--- src/rtl/counter_sched.sv ---
// Shared down-counting interval timer with round-robin arbitration among NREQ requesters.
// Define COUNTER_SCHED_FIXED_PRIO_EN for fixed priority (lowest index wins) instead of round-robin.
module counter_sched #(
  parameter int unsigned NREQ  = 4,
  parameter int unsigned CNT_W = 4
) (
  input  logic                    clk,
  input  logic                    rst,
  input  logic [NREQ-1:0]         req,
  input  logic [NREQ*CNT_W-1:0]   delay,
  output logic [NREQ-1:0]         grant,
  output logic [NREQ-1:0]         done,
  output logic                    busy,
  output logic [CNT_W-1:0]        cnt
);

  localparam int unsigned PTR_W = (NREQ > 1) ? $clog2(NREQ) : 1;

  typedef enum logic [1:0] {
    IDLE  = 2'd0,
    COUNT = 2'd1,
    DONE  = 2'd2
  } state_t;

  state_t              state;
  logic [PTR_W-1:0]    own;
  logic [PTR_W-1:0]    win_c;
  logic [CNT_W-1:0]    load_c;
  logic                own_req_c;
  logic [NREQ*CNT_W-1:0] delay_sh_c;
  logic [NREQ-1:0]     req_sh_c;

`ifndef COUNTER_SCHED_FIXED_PRIO_EN
  logic [PTR_W-1:0]    ptr;
`endif

  // First requester with req high, searching upward from base with wrap.
  function automatic logic [PTR_W-1:0] pick(input logic [NREQ-1:0] r,
                                            input logic [PTR_W-1:0] base);
    logic [PTR_W-1:0] w;
    logic [NREQ-1:0]  rs;
    int unsigned      k;
    w = '0;
    for (int j = NREQ - 1; j >= 0; j--) begin
      k  = (32'(base) + 32'(j)) % NREQ;
      rs = r >> k;
      if (rs[0]) w = PTR_W'(k);
    end
    return w;
  endfunction

  always_comb begin
`ifdef COUNTER_SCHED_FIXED_PRIO_EN
    win_c = pick(req, PTR_W'(0));
`else
    win_c = pick(req, ptr);
`endif
    delay_sh_c = delay >> (32'(win_c) * CNT_W);
    load_c     = delay_sh_c[CNT_W-1:0];
    req_sh_c   = req >> own;
    own_req_c  = req_sh_c[0];
  end

  // Single-process FSM; every output is a register.
  always_ff @(posedge clk) begin
    if (rst) begin
      state <= IDLE;
      grant <= '0;
      done  <= '0;
      busy  <= 1'b0;
      cnt   <= '0;
      own   <= '0;
`ifndef COUNTER_SCHED_FIXED_PRIO_EN
      ptr   <= '0;
`endif
    end else begin
      case (state)
        IDLE: begin
          done <= '0;
          if (|req) begin
            grant <= NREQ'(1) << win_c;
            cnt   <= load_c;
            busy  <= 1'b1;
            own   <= win_c;
            state <= COUNT;
`ifndef COUNTER_SCHED_FIXED_PRIO_EN
            ptr   <= (32'(win_c) == NREQ - 1) ? '0 : win_c + PTR_W'(1);
`endif
          end else begin
            grant <= '0;
            cnt   <= '0;
            busy  <= 1'b0;
          end
        end
        COUNT: begin
          if (!own_req_c) begin
            // Owner withdrew: abandon the job silently.
            grant <= '0;
            cnt   <= '0;
            busy  <= 1'b0;
            state <= IDLE;
          end else if (cnt != '0) begin
            cnt <= cnt - CNT_W'(1);
          end else begin
            done  <= grant;
            grant <= '0;
            state <= DONE;
          end
        end
        DONE: begin
          done  <= '0;
          busy  <= 1'b0;
          state <= IDLE;
        end
        default: begin
          grant <= '0;
          done  <= '0;
          busy  <= 1'b0;
          cnt   <= '0;
          state <= IDLE;
        end
      endcase
    end
  end

endmodule
--- config.mk ---
export PLATFORM = asap7
export DESIGN_NAME = counter_sched
export DESIGN_NICKNAME = d
export VERILOG_FILES = /design/src/rtl/counter_sched.sv
export SDC_FILE = /design/constraint.sdc
export NUM_CORES = 1
export LEC_CHECK = 0
export BUFFER_PORTS_ARGS = -buffer_cell BUFx2_ASAP7_75t_R
export CORE_ASPECT_RATIO = 1.75
export CORE_MARGIN = 1
export CORE_UTILIZATION = 54
export CORNER = BC
export DETAILED_ROUTE_END_ITERATION = 16
export HOLD_SLACK_MARGIN = 6.0
export PLACE_DENSITY = 0.81
export SETUP_SLACK_MARGIN = 10.0
export SLEW_MARGIN = 20
export SYNTH_ARGS = -nofsm -noshare
export SYNTH_HDL_FRONTEND = slang
export SYNTH_SLANG_ARGS = --single-unit
export TNS_END_PERCENT = 1
--- constraint.sdc ---
# times in ps, capacitances in fF
create_clock -name clk -period 240 [get_ports clk]
set_clock_uncertainty 5 [all_clocks]
set_input_delay 24 -clock clk [delete_from_list [all_inputs] [get_ports clk]]
set_output_delay 24 -clock clk [all_outputs]
set_load 2 [all_outputs]
--- asap7_excerpts/config.mk ---
# Excerpt of asap7/config.mk
# The design's config.mk overrides what is set with ?=.
export DONT_USE_CELLS          = *x1p*_ASAP7* *xp*_ASAP7*
export DONT_USE_CELLS          += SDF* ICG*
export PLACE_DENSITY ?= 0.60
export MIN_ROUTING_LAYER       ?= M2
export MIN_CLK_ROUTING_LAYER   ?= M4
export MAX_ROUTING_LAYER       ?= M7
--- asap7_excerpts/tech.lef ---
# Excerpt of asap7/lef/asap7_tech_1x_201209.lef
LAYER M1
  TYPE ROUTING ;
  DIRECTION VERTICAL ;
  PITCH 0.036 ;
  WIDTH 0.018 ;
END M1
LAYER M2
  TYPE ROUTING ;
  DIRECTION HORIZONTAL ;
  WIDTH 0.018 ;
  PITCH 0.045 0.036 ;
END M2
LAYER M3
  TYPE ROUTING ;
  DIRECTION VERTICAL ;
  PITCH 0.036 ;
  WIDTH 0.018 ;
END M3
LAYER M4
  TYPE ROUTING ;
  DIRECTION HORIZONTAL ;
  PITCH 0.048 ;
  WIDTH 0.024 ;
END M4
LAYER M5
  TYPE ROUTING ;
  DIRECTION VERTICAL ;
  PITCH 0.048 ;
  WIDTH 0.024 ;
END M5
LAYER M6
  TYPE ROUTING ;
  DIRECTION HORIZONTAL ;
  PITCH 0.064 ;
  WIDTH 0.032 ;
END M6
LAYER M7
  TYPE ROUTING ;
  DIRECTION VERTICAL ;
  PITCH 0.064 ;
  WIDTH 0.032 ;
  TYPE ROUTING ;
  DIRECTION VERTICAL ;
END M7
# Excerpt of asap7/lef/asap7sc7p5t_28_R_1x_220121a.lef
SITE asap7sc7p5t
  CLASS CORE ;
  SIZE 0.054 BY 0.270 ;
END asap7sc7p5t
--- asap7_excerpts/setRC.tcl ---
# Excerpt of asap7/setRC.tcl
# kohm/um and fF/um, for estimates until the routed wires are extracted.
set_layer_rc -layer M2 -resistance 4.62311E-02 -capacitance 1.84542E-01
set_layer_rc -layer M3 -resistance 3.63251E-02 -capacitance 1.53955E-01
set_layer_rc -layer M4 -resistance 2.03083E-02 -capacitance 1.89434E-01
set_layer_rc -layer M5 -resistance 1.93005E-02 -capacitance 1.71593E-01
set_layer_rc -layer M6 -resistance 1.18619E-02 -capacitance 1.76146E-01
set_layer_rc -layer M7 -resistance 1.25311E-02 -capacitance 1.47030E-01
set_wire_rc -signal -resistance 3.23151E-02 -capacitance 1.73323E-01
set_wire_rc -clock -resistance 5.13971E-02 -capacitance 1.44549E-01
--- asap7_excerpts/cells.lib ---
/* An excerpt, not the whole library; the values are those that the flow read. It holds, for a
   selection of cell families, the type with the most instances after synthesis of run 1. It also
   covers part of the worst setup path after layout of run 1. Some of that path's arcs have their
   delay table, in full. The other tables are samples, cut to their first index points. Units and
   nominal conditions, the same in each file, are given once. Everything else is left out. */
/* asap7/lib/NLDM/asap7sc7p5t_INVBUF_RVT_FF_nldm_220122.lib.gz */
library (asap7sc7p5t_INVBUF_RVT_FF_nldm_211120) {
  delay_model : table_lookup;
  capacitive_load_unit (1,ff);
  leakage_power_unit : "1pW";
  time_unit : "1ps";
  voltage_unit : "1V";
  nom_temperature : 0;
  nom_voltage : 0.77;
  operating_conditions (PVT_0P77V_0C) {
    process : 1;
    temperature : 0;
    voltage : 0.77;
  }
  cell (INVx1_ASAP7_75t_R) {
    area : 0.04374;
    leakage_power () {
      value : 32.6162;
    }
    pin (Y) {
      direction : output;
      function : "!A";
      max_capacitance : 46.08;
    }
    pin (A) {
      direction : input;
      capacitance : 0.683716;
      rise_capacitance : 0.683678;
      fall_capacitance : 0.683716;
    }
  }
}
/* asap7/lib/NLDM/asap7sc7p5t_SIMPLE_RVT_FF_nldm_211120.lib.gz */
library (asap7sc7p5t_SIMPLE_RVT_FF_nldm_250407) {
  lu_table_template (delay_template_7x7) {
    variable_1 : input_net_transition;
    variable_2 : total_output_net_capacitance;
  }
  power_lut_template (power_template_7x7) {
    variable_1 : input_transition_time;
    variable_2 : total_output_net_capacitance;
  }
  cell (AND3x1_ASAP7_75t_R) {
    area : 0.08748;
    cell_leakage_power : 64.4823;
    leakage_power () {
      value : 64.4823;
    }
    pin (Y) {
      direction : output;
      function : "(A * B * C)";
      max_capacitance : 46.08;
      timing () {
        related_pin : "A";
        timing_sense : positive_unate;
        timing_type : combinational;
        cell_fall (delay_template_7x7) {
          index_1 ("5, 10, 20, 40, 80, 160, 320");
          index_2 ("0.72, 1.44, 2.88, 5.76, 11.52, 23.04, 46.08");
          values ( \
            "10.2643, 12.181, 15.6693, 22.3972, 35.7342, 62.3396, 115.561", \
            "11.8677, 13.7837, 17.2888, 24.019, 37.3569, 63.9926, 117.178", \
            "14.2767, 16.2625, 19.8274, 26.5819, 39.934, 66.5519, 119.776", \
            "17.5378, 19.602, 23.245, 30.0465, 43.4388, 70.0801, 123.268", \
            "21.8646, 24.0818, 27.8221, 34.6348, 48.0665, 74.7831, 128.002", \
            "27.556, 30.0225, 34.002, 40.9646, 54.3476, 81.0568, 134.278", \
            "34.7785, 37.6748, 42.1804, 49.4959, 62.9972, 89.7097, 142.949" \
          );
        }
      }
      internal_power () {
        related_pin : "C";
        rise_power (power_template_7x7) {
          index_1 ("5, 10, 20");
          index_2 ("0.72, 1.44, 2.88");
          values ( \
            "0.362125, 0.371959, 0.383826", \
            "0.351447, 0.361175, 0.373079", \
            "0.34154, 0.347904, 0.358508" \
          );
        }
      }
    }
    pin (A) {
      direction : input;
      capacitance : 0.653322;
      rise_capacitance : 0.652422;
      fall_capacitance : 0.653322;
    }
    pin (B) {
      direction : input;
      capacitance : 0.612447;
      rise_capacitance : 0.612447;
      fall_capacitance : 0.601276;
    }
    pin (C) {
      direction : input;
      capacitance : 0.645417;
      rise_capacitance : 0.645417;
      fall_capacitance : 0.633478;
    }
  }
  cell (OR3x1_ASAP7_75t_R) {
    area : 0.08748;
    pin (Y) {
      direction : output;
      function : "(A) + (B) + (C)";
      max_capacitance : 46.08;
      timing () {
        related_pin : "C";
        timing_sense : positive_unate;
        timing_type : combinational;
        cell_fall (delay_template_7x7) {
          index_1 ("5, 10, 20, 40, 80, 160, 320");
          index_2 ("0.72, 1.44, 2.88, 5.76, 11.52, 23.04, 46.08");
          values ( \
            "19.7481, 22.3152, 26.5745, 33.9556, 47.627, 74.3527, 127.546", \
            "20.6325, 23.1986, 27.4568, 34.8433, 48.5186, 75.2448, 128.466", \
            "22.3352, 24.8895, 29.1497, 36.5426, 50.231, 76.9363, 130.167", \
            "24.8863, 27.5249, 31.9081, 39.4055, 53.1461, 79.8719, 133.097", \
            "28.8688, 31.6153, 36.1276, 43.787, 57.6517, 84.5071, 137.781", \
            "35.5537, 38.5003, 43.2339, 51.0964, 65.1403, 92.0723, 145.468", \
            "46.9844, 50.262, 55.4162, 63.687, 78.1133, 105.19, 158.615" \
          );
        }
      }
    }
    pin (A) {
      direction : input;
      capacitance : 0.653695;
      rise_capacitance : 0.653695;
      fall_capacitance : 0.652467;
    }
    pin (B) {
      direction : input;
      capacitance : 0.613187;
      rise_capacitance : 0.60146;
      fall_capacitance : 0.613187;
    }
    pin (C) {
      direction : input;
      capacitance : 0.646268;
      rise_capacitance : 0.633163;
      fall_capacitance : 0.646268;
    }
  }
}
/* asap7/lib/NLDM/asap7sc7p5t_SEQ_RVT_FF_nldm_220123.lib */
library (asap7sc7p5t_SEQ_RVT_FF_nldm_220123) {
  lu_table_template (delay_template_7x7) {
    variable_1 : input_net_transition;
    variable_2 : total_output_net_capacitance;
  }
  power_lut_template (passive_power_template_7x1) {
    variable_1 : input_transition_time;
  }
  cell (DFFHQNx1_ASAP7_75t_R) {
    area : 0.2916;
    leakage_power () {
      value : 150.698;
    }
    pin (QN) {
      direction : output;
      function : "IQN";
      max_capacitance : 46.08;
      timing () {
        related_pin : "CLK";
        timing_sense : non_unate;
        timing_type : rising_edge;
        cell_fall (delay_template_7x7) {
          index_1 ("5, 10, 20, 40, 80, 160, 320");
          index_2 ("0.72, 1.44, 2.88, 5.76, 11.52, 23.04, 46.08");
          values ( \
            "32.221, 35.789, 41.5655, 50.4255, 65.2031, 92.4605, 145.878", \
            "33.746, 37.3171, 43.095, 51.954, 66.7169, 93.9906, 147.409", \
            "36.461, 40.0331, 45.8049, 54.6668, 69.46, 96.7046, 150.123", \
            "40.3932, 43.9543, 49.7248, 58.5865, 73.3693, 100.627, 154.045", \
            "45.564, 49.1282, 54.8955, 63.7651, 78.5317, 105.809, 159.231", \
            "52.3004, 55.8437, 61.6145, 70.4879, 85.2735, 112.537, 165.966", \
            "60.604, 64.1543, 69.9242, 78.7897, 93.5819, 120.861, 174.31" \
          );
        }
      }
    }
    pin (CLK) {
      direction : input;
      capacitance : 0.52201;
      rise_capacitance : 0.517449;
      fall_capacitance : 0.52201;
      internal_power () {
        when : "(!D * !QN)";
        fall_power (passive_power_template_7x1) {
          index_1 ("5, 10, 20");
          values ( \
            "0.729938, 0.724046, 0.718802" \
          );
        }
      }
    }
    pin (D) {
      direction : input;
      capacitance : 0.62135;
      rise_capacitance : 0.62135;
      fall_capacitance : 0.619256;
    }
    ff (IQN,IQNN) {
      clocked_on : "CLK";
      next_state : "!D";
    }
  }
}
The excerpt's cells in the synthesized netlist of run 1
{"cell": "INVx1", "count": 24, "area_um2": 1.050}
{"cell": "DFFHQNx1", "count": 19, "area_um2": 5.540}
{"cell": "AND3x1", "count": 15, "area_um2": 1.312}
{"cell": "OR3x1", "count": 4, "area_um2": 0.350}
{"cell": "other types (23)", "count": 87, "area_um2": 10.293}
{"cell": "all cells", "count": 149, "area_um2": 18.546}

Slew, load and delay along the final worst setup path of run 1
Extracted parasitics: loads include the wires, and delays are computed at the effective capacitance, not at the whole load.
{"block": "layout_launch", "path_type": "reg-to-reg", "launch_clock_arrival_ps": 35.6}
{"cell": "DFFHQNx1", "pins": "CLK->QN", "edges": "rise->fall", "wire_delay_in_ps": 0.0, "input_transition_ps": 28.5, "fanout": 6, "load_cap_fF": 5.03, "cell_delay_ps": 53.7}
{"cell": "AND3x1", "pins": "A->Y", "edges": "fall->fall", "wire_delay_in_ps": 0.7, "input_transition_ps": 36.9, "fanout": 1, "load_cap_fF": 0.65, "cell_delay_ps": 16.8}
{"cell": "AO221x1", "pins": "C->Y", "edges": "fall->fall", "wire_delay_in_ps": 0.1, "input_transition_ps": 6.6, "fanout": 2, "load_cap_fF": 1.92, "cell_delay_ps": 25.3}
{"cell": "OR3x1", "pins": "C->Y", "edges": "fall->fall", "wire_delay_in_ps": 0.1, "input_transition_ps": 15.4, "fanout": 10, "load_cap_fF": 8.23, "cell_delay_ps": 41.3}
{"cell": "AND2x4", "pins": "A->Y", "edges": "fall->fall", "wire_delay_in_ps": 0.5, "input_transition_ps": 46.9, "fanout": 1, "load_cap_fF": 0.76, "cell_delay_ps": 23.9}
{"cell": "OR3x1", "pins": "C->Y", "edges": "fall->fall", "wire_delay_in_ps": 0.1, "input_transition_ps": 7.2, "fanout": 1, "load_cap_fF": 0.55, "cell_delay_ps": 19.5}
{"cell": "OA211x2", "pins": "B->Y", "edges": "fall->fall", "wire_delay_in_ps": 0.0, "input_transition_ps": 7.8, "fanout": 1, "load_cap_fF": 0.76, "cell_delay_ps": 25.1}
{"block": "layout_capture", "arrival_ps": 242.6, "required_ps": 269.6, "slack_ps": 27.0}

==> results.md, run 1 <==
- Status: complete, no violations
- Post-Place Setup Slack: 22.7 ps
- Initial DRC Count: 24
- Min setup slack post-route: 27.0 ps
- Most used cell along the critical path: OR3x1
- Synth area leader: DFFHQNx1
- Total CTS buffers: 3
- GRT Total Usage: 7.49%
- Drt pass-1 iters: 3
- CP Launch Type: flip-flop
- R2R Path End: ptr[1]
- Slew Limit Fails: 0
- Primary FF master, synth: DFFHQNx1
- Setup crit start: ptr[0]
- Post-Synthesis Cells: 149
- Yosys top cell area share: 29.9%
- Fin. Hold Viols: 0
- Hold Path Origin: delay[9]
- Async set-reset flop share out of synthesis: 0%
- Synth unique cells: 27
- Clk sinks: 19
- Cell area power density: 24800 nW/um^2
- Min Clock Period, post-route: 213 ps
- Skew-Pair Late Insertion Delay: 36 ps
- WL M3: 196 um
- VDD IR-drop max: 0.00934 V
- DP Area: 22.4 um^2
- Syn avg cell area: 0.124 um^2
- Vias/cell: 6.01
- Unrepaired setup endpoints after global routing: false
- Synthesized area: 18.5 um^2
- Gp weighted congestion: 0.540
- Crit-path cells: AND3x1 > AO221x1 > OR3x1 > AND2x4 > OR3x1 > OA211x2
- CP max-delay cell: DFFHQNx1
- First-pass GRT wire length: 621 um
- Top Ports: 35
- Worst reg2reg setup slack: 27 ps
- Post-CTS Setup Bufs: 0
- Top post-synthesis cells by count: 24 x INVx1, 19 x DFFHQNx1, 15 x AND3x1, 15 x AO21x1, 13 x AND2x2
- Fin nets: 209
- # setup viols final: 0
- CTS H-tree depth: 1
- Final Cycle Share: 88.7%
- GRT Residual Overflow: 0
- Core area: 33.1 um^2
- Post-synthesis sequential area ratio: 29.9%
- DR WL M4: 25 um
- Routed WL per cell: 1.50 um
- Hold WS: 11.1 ps
- Area growth, synth to finish: 24.9%
- Critical path class: flip-flop to flip-flop
- Post-CTS resize count: 0
- Least-Margin Pin Slew: 79.9 ps
- Number of fill cells: 194
- Row count: 28
- Vias: 1454
- HPWL after DPL: 306 um
- Diodes inserted: 0
- Peak Freq: 4.70 GHz
- Total negative slack: 0 ps
- Final core occ: 70.1%
- Clock Tree Root: BUFx2
- Hold Crit Class: input pin to flip-flop
- Ys Warns: 1
- Initial Util: 56.1%
- Die Width: 6.43 um
- Reg2Reg Depth: 6
- Die Y: 9.75 um
- DRT Wirelength: 363 um
- #FFs+latches synth: 19
- Worst r2r src: ptr[0]
- Footprint of the multi-input gates: 11.6 um^2
- CTS Buffer Depth: 2
- Vias in the first global route: 1459
- Worst Path Max Fanout: 10
- Routed length on M2: 114 um
- Port-buffer cells: 34
- Cells on Worst Hold Path: 3
- Hold EP: cnt[1]
- Die ar.: 62.7 um^2
- Worst EP arrival: 243 ps
- Slew headroom: 75.0%
- Max cap viols: 0
- CP required: 270 ps
- Seq. cell area: 5.54 um^2
- Max incr delay on CP: 54 ps
- Final Instance Area: 23.2 um^2
- Largest net degree at the start of global routing: 13
- CTS tree: done
- Clock transition at path regs: 28 ps
- Max layer used: M5
- DR DRC count: 0
- Top-count cell post-synth: INVx1
- Main area contributors after synthesis: DFFHQNx1 30%, AND3x1 7.1%, AO21x1 7.1%
- Antenna Violating Nets Remaining: 0
- Syn nets: 171
- Leak: 14.0 nW
- Crit end category: flip-flop
- Share of layout cells above drive strength 1: 48.4%
[cell type report]
class,instances,area share (%)
inverter,25,4.78
tap,56,7.05
clock buffer,4,2.83
timing repair buffer,36,11.3
multi-input combinational,102,50.1
sequential,19,23.9
[placed cells by master (no fill, tap or decap), types with 2 or more instances in the layout]
master and instances:
INVx1 24, BUFx2 39, AO21x1 15, AO221x1 2, AND3x1 15, NAND2x1 9, OA21x2 10, OR3x1 4
AND2x2 13, OA31x2 5, OA211x2 9, XNOR2x2 2, OAI22x1 2, DFFHQNx1 19, AO211x2 2, OA221x2 3
NOR2x1 3
[worst max path at each step]
stage,endpoint,slack [ps],depth (start not counted)
2_1_floorplan,ptr[1],37,6
3_3_place_gp,ptr[1],25,6
3_5_place_dp,ptr[1],23,6
4_1_cts,ptr[1],29,6
5_1_grt,ptr[1],23,6
6_report,ptr[1],27,6
[registers in the layout, indices dropped and copies added, names as in the netlist]
| name | flops |
|---|---|
| grant | 4 |
| own | 2 |
| done | 4 |
| ptr | 2 |
| state | 2 |
| cnt | 4 |
| busy | 1 |
[critical path: cells and delay by family (launching register included)]
kind            cells  cell delay [ps]
compound gates      2               50
flops               1               54
simple gates        4              102
[report_power, final]
group | switching (mW) | leakage (nW) | internal, mW
sequential | 0.0244 | 3.08 | 0.157
clock | 0.0423 | 0.587 | 0.0723
combinational | 0.135 | 10.4 | 0.142
[per-stage QoR]
stage	instances	power (mW)
global route	242	0.590
finish	242	0.574
detailed placement	236	0.462
CTS	242	0.574
global placement	236	0.458
floorplan	149	0.423
[cell families after synthesis]
kind of cell | share of synthesized area, %
flip-flops | 29.9
buffers and inverters | 7.55
AND/OR/NAND/NOR | 25.6
AO/OA/AOI/OAI | 35.2
XOR/XNOR | 1.73
[metal layers]
metal / vias up / track usage, %
M7: - / 0
M6: 0 / 0
M5: 0 / 4.15
M4: 29 / 2.34
M3: 70 / 16.8
M2: 758 / 12.6
M1: 597 / -
[what timing repair did]
item | CTS | global route
hold endpoints to repair | 3 | 0
setup endpoints to repair | 0 | 0
hold buffers | 2 | 0
No activity file was read; power rests on OpenSTA's default activity.
==> run 2, diff against run 1 <==
REMOVE_ABC_BUFFERS = 1   (was unset)
==> run 2 against run 1 <==
  * Via count down 0.89%
  * Global-route usage up 0.28 points
  * Register-to-register slack about the same
  * Design area unchanged
  * Total power about the same
  * Utilization unchanged
  * Cell count unchanged
  * Clock power about the same
  * Critical path type unchanged
  * Largest power group unchanged
  * Highest routed layer unchanged
==> results.md, run 2 (synthesized netlist as in run 1, its figures left out) <==
- Final Cycle Share: 88.3% (-0.43 points)
- Most frequent cells in the layout: 39 x BUFx2, 24 x INVx1, 19 x DFFHQNx1
- Routed WL per cell: 1.56 um (+3.9%)
- Routed length on M2: 116 um (+1.8%)
- Largest net degree at the start of global routing: 13 (unchanged)
- Diodes inserted: 0 (unchanged)
- CTS H-tree depth: 1 (unchanged)
- Die Width: 6.43 um (unchanged)
- Fin. Hold Viols: 0 (unchanged)
- Hold Crit Class: input pin to flip-flop
- Clk sinks: 19 (unchanged)
- Cell total after placement: 236 (unchanged)
- GRT Residual Overflow: 0 (unchanged)
- Peak Freq: 4.72 GHz (+0.49%)
- Final cell count without fillers: 242 (unchanged)
- Skew-Pair Late Insertion Delay: 35 ps (about the same)
- Core area: 33.1 um^2 (unchanged)
- Footprint of the multi-input gates: 11.6 um^2 (unchanged)
- First-pass GRT wire length: 637 um (+2.6%)
- Gp weighted congestion: 0.539 (-0.17%)
- Slew Limit Fails: 0 (unchanged)
- WL M3: 209 um (+6.6%)
- Initial DRC Count: 15 (-38%)
- Total negative slack: 0 ps (unchanged)
- Vias: 1441 (-0.89%)
- Least-Margin Pin Slew: 79.5 ps (-0.391 ps)
- Clock Tree Root: BUFx2
- Min Clock Period, post-route: 212 ps (-1.03 ps)
- Area growth, synth to finish: 24.9% (unchanged)
- CP Launch Type: flip-flop
- CTS tree: done
- DRT Wirelength: 377 um (+3.9%)
- Power consumption: 574 uW (about the same)
- Seq. cell area: 5.54 um^2 (unchanged)
- Die Y: 9.75 um (unchanged)
- Critical path class: flip-flop to flip-flop
- CP required: 272 ps (+2 ps)
- CTS Buffer Depth: 2 (unchanged)
- Worst EP arrival: 244 ps (about the same)
- DR DRC count: 0 (unchanged)
- Vias/cell: 5.95 (-0.89%)
- Clock transition at path regs: 27 ps (-2 ps)
- Final core occ: 70.1% (unchanged)
- Vias in the first global route: 1521 (+4.2%)
- VDD IR-drop max: 0.00983 V (+5.2%)
- Post-CTS resize count: 0 (unchanged)
- Number of fill cells: 205 (+5.7%)
- Leak: 14.0 nW (unchanged)
- Share of layout cells above drive strength 1: 48.4% (unchanged)
- Max cap viols: 0 (unchanged)
- HPWL after DPL: 311 um (+1.7%)
- GRT Total Usage: 7.77% (+0.28 points)
- Unrepaired setup endpoints after global routing: false
- Die ar.: 62.7 um^2 (unchanged)
- Top Ports: 35 (unchanged)
- Worst Path Max Fanout: 10 (unchanged)
- Drt pass-1 iters: 3 (unchanged)
- Cell area power density: 24800 nW/um^2 (about the same)
- Largest regs: cnt: 4 flops, done: 4 flops, grant: 4 flops
- Total CTS buffers: 3 (unchanged)
- Slew headroom: 75.2% (+0.12 points)
- Port-buffer cells: 34 (unchanged)
- Initial Util: 56.1% (unchanged)
- DR WL M4: 20 um (-20%)
- Status: complete, no violations
- # setup viols final: 0 (unchanged)
- Commonest non-fill, non-tap cell in the layout: BUFx2
- Antenna Violating Nets Remaining: 0 (unchanged)
- Fin nets: 209 (unchanged)
- Crit end category: flip-flop
- Row count: 28 (unchanged)
==> run 2: cell counts in the layout (fill, tap and decap cells not counted) <==
Identical to the previous run, type by type.
==> run 2: routing by layer <==
| layer | vias to the layer above | share of wire (%) | track usage (%) |
|---|---|---|---|
| M1 | 596 | - | - |
| M2 | 748 | 31 | 12.6 |
| M3 | 66 | 55 | 17.5 |
| M4 | 31 | 5.3 | 2.28 |
| M5 | 0 | 8.2 | 4.93 |
| M6 | 0 | 0 | 0 |
| M7 | - | 0 | 0 |
==> run 2: per-stage QoR <==
step                setup slack, ps  hold WS, ps  area, um^2
CTS                            28.8         10.4        23.2
global placement               25.9         32.9        22.4
detailed placement             23.2         33.1        22.4
floorplan                      32.6         15.3        18.3
finish                         28.0         11.0        23.2
global route                   22.9         10.0        23.2
==> run 2: area by class of cell <==
type	instances	area share (%)
flip-flops and latches	19	23.9
multi-input cells	102	50.1
clock buffers	4	2.83
well taps	56	7.05
inverters	25	4.78
repair buffers	36	11.3
==> run 2: timing repair <==
| action | CTS | global route |
|---|---|---|
| setup buffers | 0 | 0 |
| hold buffers | 2 | 0 |
| setup endpoints to repair | 0 | 0 |
| endpoints found under the hold margin | 3 | 0 |
==> run 2: power by group <==
| group | internal [mW] | switching (mW) | total, mW |
|---|---|---|---|
| Combinational | 0.142 | 0.135 | 0.278 |
| Clock | 0.0724 | 0.0428 | 0.115 |
| Sequential | 0.157 | 0.0242 | 0.181 |
| Total | 0.372 | 0.202 | 0.574 |
==> run 2: worst paths after layout <==
check | endpoint | start | cells after the start | slack, ps
setup / recovery | ptr[1] | ptr[1] | 6 | 28
hold / removal | cnt[2] | delay[10] | 3 | 11
setup reg to reg | ptr[1] | ptr[1] | 6 | 28
hold reg to reg | done[3] | done[3] | 2 | 48
==> run 2: worst max-delay path: stages (launching register included) <==
cell and delay [ps]:
DFFHQNx1 54, AND3x1 18, AO221x1 25, OR3x1 41, AND2x4 24, OR3x1 20
OA211x2 25
==> run 3, diff against run 2 <==
BUFFER_PORTS_ARGS = -buffer_cell BUFx3_ASAP7_75t_R   (was -buffer_cell BUFx2_ASAP7_75t_R)
RECOVER_POWER = 100   (was unset)
==> run 3 against run 2 <==
  * Critical endpoint unchanged
  * Largest cell class unchanged
  * Clock-buffer cell count stayed put
  * Clock power hardly changed
  * Non-clock buffer count unchanged
  * Highest routed layer unchanged
==> results.md, run 3 (synthesized netlist as in run 1, its figures left out) <==
- Post-Place Setup Slack: 22.8 ps (-0.373 ps)
- Antenna Violating Nets Remaining: 0 (unchanged)
- Cell total after placement: 236 (unchanged)
- VDD IR-drop max: 0.00892 V (-9.2%)
- Sw Ratio: 35.1% (-0.14 points)
- Final Cycle Share: 88.7% (+0.44 points)
- First-pass GRT wire length: 616 um (-3.3%)
- Top Ports: 35 (unchanged)
- Worst Path Max Fanout: 10 (unchanged)
- Die ar.: 62.7 um^2 (unchanged)
- Hold Crit Class: input pin to flip-flop
- Die Width: 6.43 um (unchanged)
- Worst EP arrival: 245 ps (about the same)
- Clk sinks: 19 (unchanged)
- Routed length on M2: 118 um (+1.7%)
- GRT Total Usage: 7.52% (-0.25 points)
- Max cap viols: 0 (unchanged)
- Share of layout cells above drive strength 1: 48.4% (unchanged)
- CTS H-tree depth: 1 (unchanged)
- Switching power: 202 uW (+0.13%)
- Post-CTS resize count: 0 (unchanged)
- CP required: 272 ps (about the same)
- CTS Buffer Depth: 2 (unchanged)
- Status: complete, no violations
- Skew-Pair Late Insertion Delay: 35 ps (about the same)
- WL M3: 207 um (-0.96%)
- Setup crit start: ptr[1]
- DRT Wirelength: 377 um (unchanged)
- Clock transition at path regs: 27 ps (about the same)
- Largest regs: cnt: 4 flops, done: 4 flops, grant: 4 flops
- Clk pwr share: 20.0% (about the same)
- Min setup slack post-route: 27.0 ps (-1.05 ps)
- Gp weighted congestion: 0.530 (-1.7%)
- Leak: 14.5 nW (+3.3%)
- Crit end category: flip-flop
- Vias/cell: 6.11 (+2.6%)
- Commonest non-fill, non-tap cell in the layout: INVx1
- Total negative slack: 0 ps (unchanged)
- Largest net degree at the start of global routing: 13 (unchanged)
- Peak Freq: 4.69 GHz (-0.49%)
- Hold Path Origin: delay[9]
- Initial DRC Count: 29 (+14)
- Unrepaired setup endpoints after global routing: false
- Core area: 33.1 um^2 (unchanged)
- HPWL after DPL: 313 um (+0.55%)
- Vias: 1478 (+2.6%)
- Routed WL per cell: 1.56 um (unchanged)
- Max layer used: M5
- Total CTS buffers: 3 (unchanged)
- Most frequent cells in the layout: 24 x INVx1, 21 x BUFx3, 19 x DFFHQNx1
- # setup viols final: 0 (unchanged)
- Critical path class: flip-flop to flip-flop
- Final cell count without fillers: 242 (unchanged)
- GRT Residual Overflow: 0 (unchanged)
- DR DRC count: 0 (unchanged)
- Slew Limit Fails: 0 (unchanged)
- Area growth, synth to finish: 26.6%
- Row count: 28 (unchanged)
- Min Clock Period, post-route: 213 ps (+1.05 ps)
- Worst r2r src: ptr[1]
- Hold WS: 9.70 ps (-1.27 ps)
- Power Internal: 375 uW (+0.75%)
- Least-Margin Pin Slew: 83.2 ps (+3.74 ps)
- Slew headroom: 74.0% (-1.2 points)
- Diodes inserted: 0 (unchanged)
- Combinational share of power: 48.6% (+0.2 points)
- DR WL M4: 22 um (+10%)
- Initial Util: 56.1% (unchanged)
- Vias in the first global route: 1489 (-2.1%)
- Fin. Hold Viols: 0 (unchanged)
- Clock Tree Root: BUFx2
- Port-buffer cells: 34 (unchanged)
- Fin nets: 209 (unchanged)
- Drt pass-1 iters: 3 (unchanged)
- CP Launch Type: flip-flop
- Worst reg2reg setup slack: 27 ps (about the same)
- CTS tree: done
- Die Y: 9.75 um (unchanged)
- Cell area power density: 24600 nW/um^2 (-0.78%)
- Reg power frac: 31.5% (about the same)
[run 3: changes by cell type in the layout (fill, tap and decap cells not counted)]
cell,before,now
BUFx2,39,18
BUFx3,0,21
[run 3: critical path, cell delays in order (launching register included)]
cell      delay [ps]
DFFHQNx1          55
AND3x1            18
AO221x1           25
OR3x1             41
AND2x4            24
OR3x1             20
OA211x2           25
[run 3: worst paths after layout]
check	endpoint	depth (start not counted)
worst min-delay path	cnt[1]	3
worst max-delay path	ptr[1]	6
worst max register to register	ptr[1]	6
worst min register to register	done[3]	2
[run 3: per-stage QoR]
| step | utilization [%] | instance area (um^2) | power, mW |
|---|---|---|---|
| floorplan | - | 18.3 | 0.415 |
| global placement | 69.1 | 22.9 | 0.467 |
| detailed placement | 69.1 | 22.9 | 0.471 |
| CTS | 71.6 | 23.7 | 0.584 |
| global route | 71.0 | 23.5 | 0.594 |
| finish | 71.0 | 23.5 | 0.577 |
[run 3: final cells by class]
| cell class | instances | area [um^2] |
|---|---|---|
| multi-input combinational | 102 | 11.6 |
| fill | 187 | 9.59 |
| sequential | 19 | 5.54 |
| timing repair buffer | 36 | 2.93 |
| tap | 56 | 1.63 |
| inverter | 25 | 1.11 |
| clock buffer | 4 | 0.656 |
[run 3: what timing repair did]
item / in CTS / in global routing
hold endpoints to repair: 3 / 0
setup buffers: 0 / 0
hold buffers: 2 / 0
[run 3: power by group through the flow]
stage               logic, mW  clock network, mW  registers, mW
floorplan               0.232                  0          0.183
global placement        0.282                  0          0.186
detailed placement      0.285                  0          0.187
CTS                     0.287              0.116          0.181
global route            0.292              0.118          0.183
finish                  0.280              0.115          0.182
[run 3: metal layers]
layer	vias up	global-route usage, %
M1	596	-
M2	769	12.2
M3	87	17.0
M4	26	1.81
M5	0	5.06
M6	0	0
M7	-	0
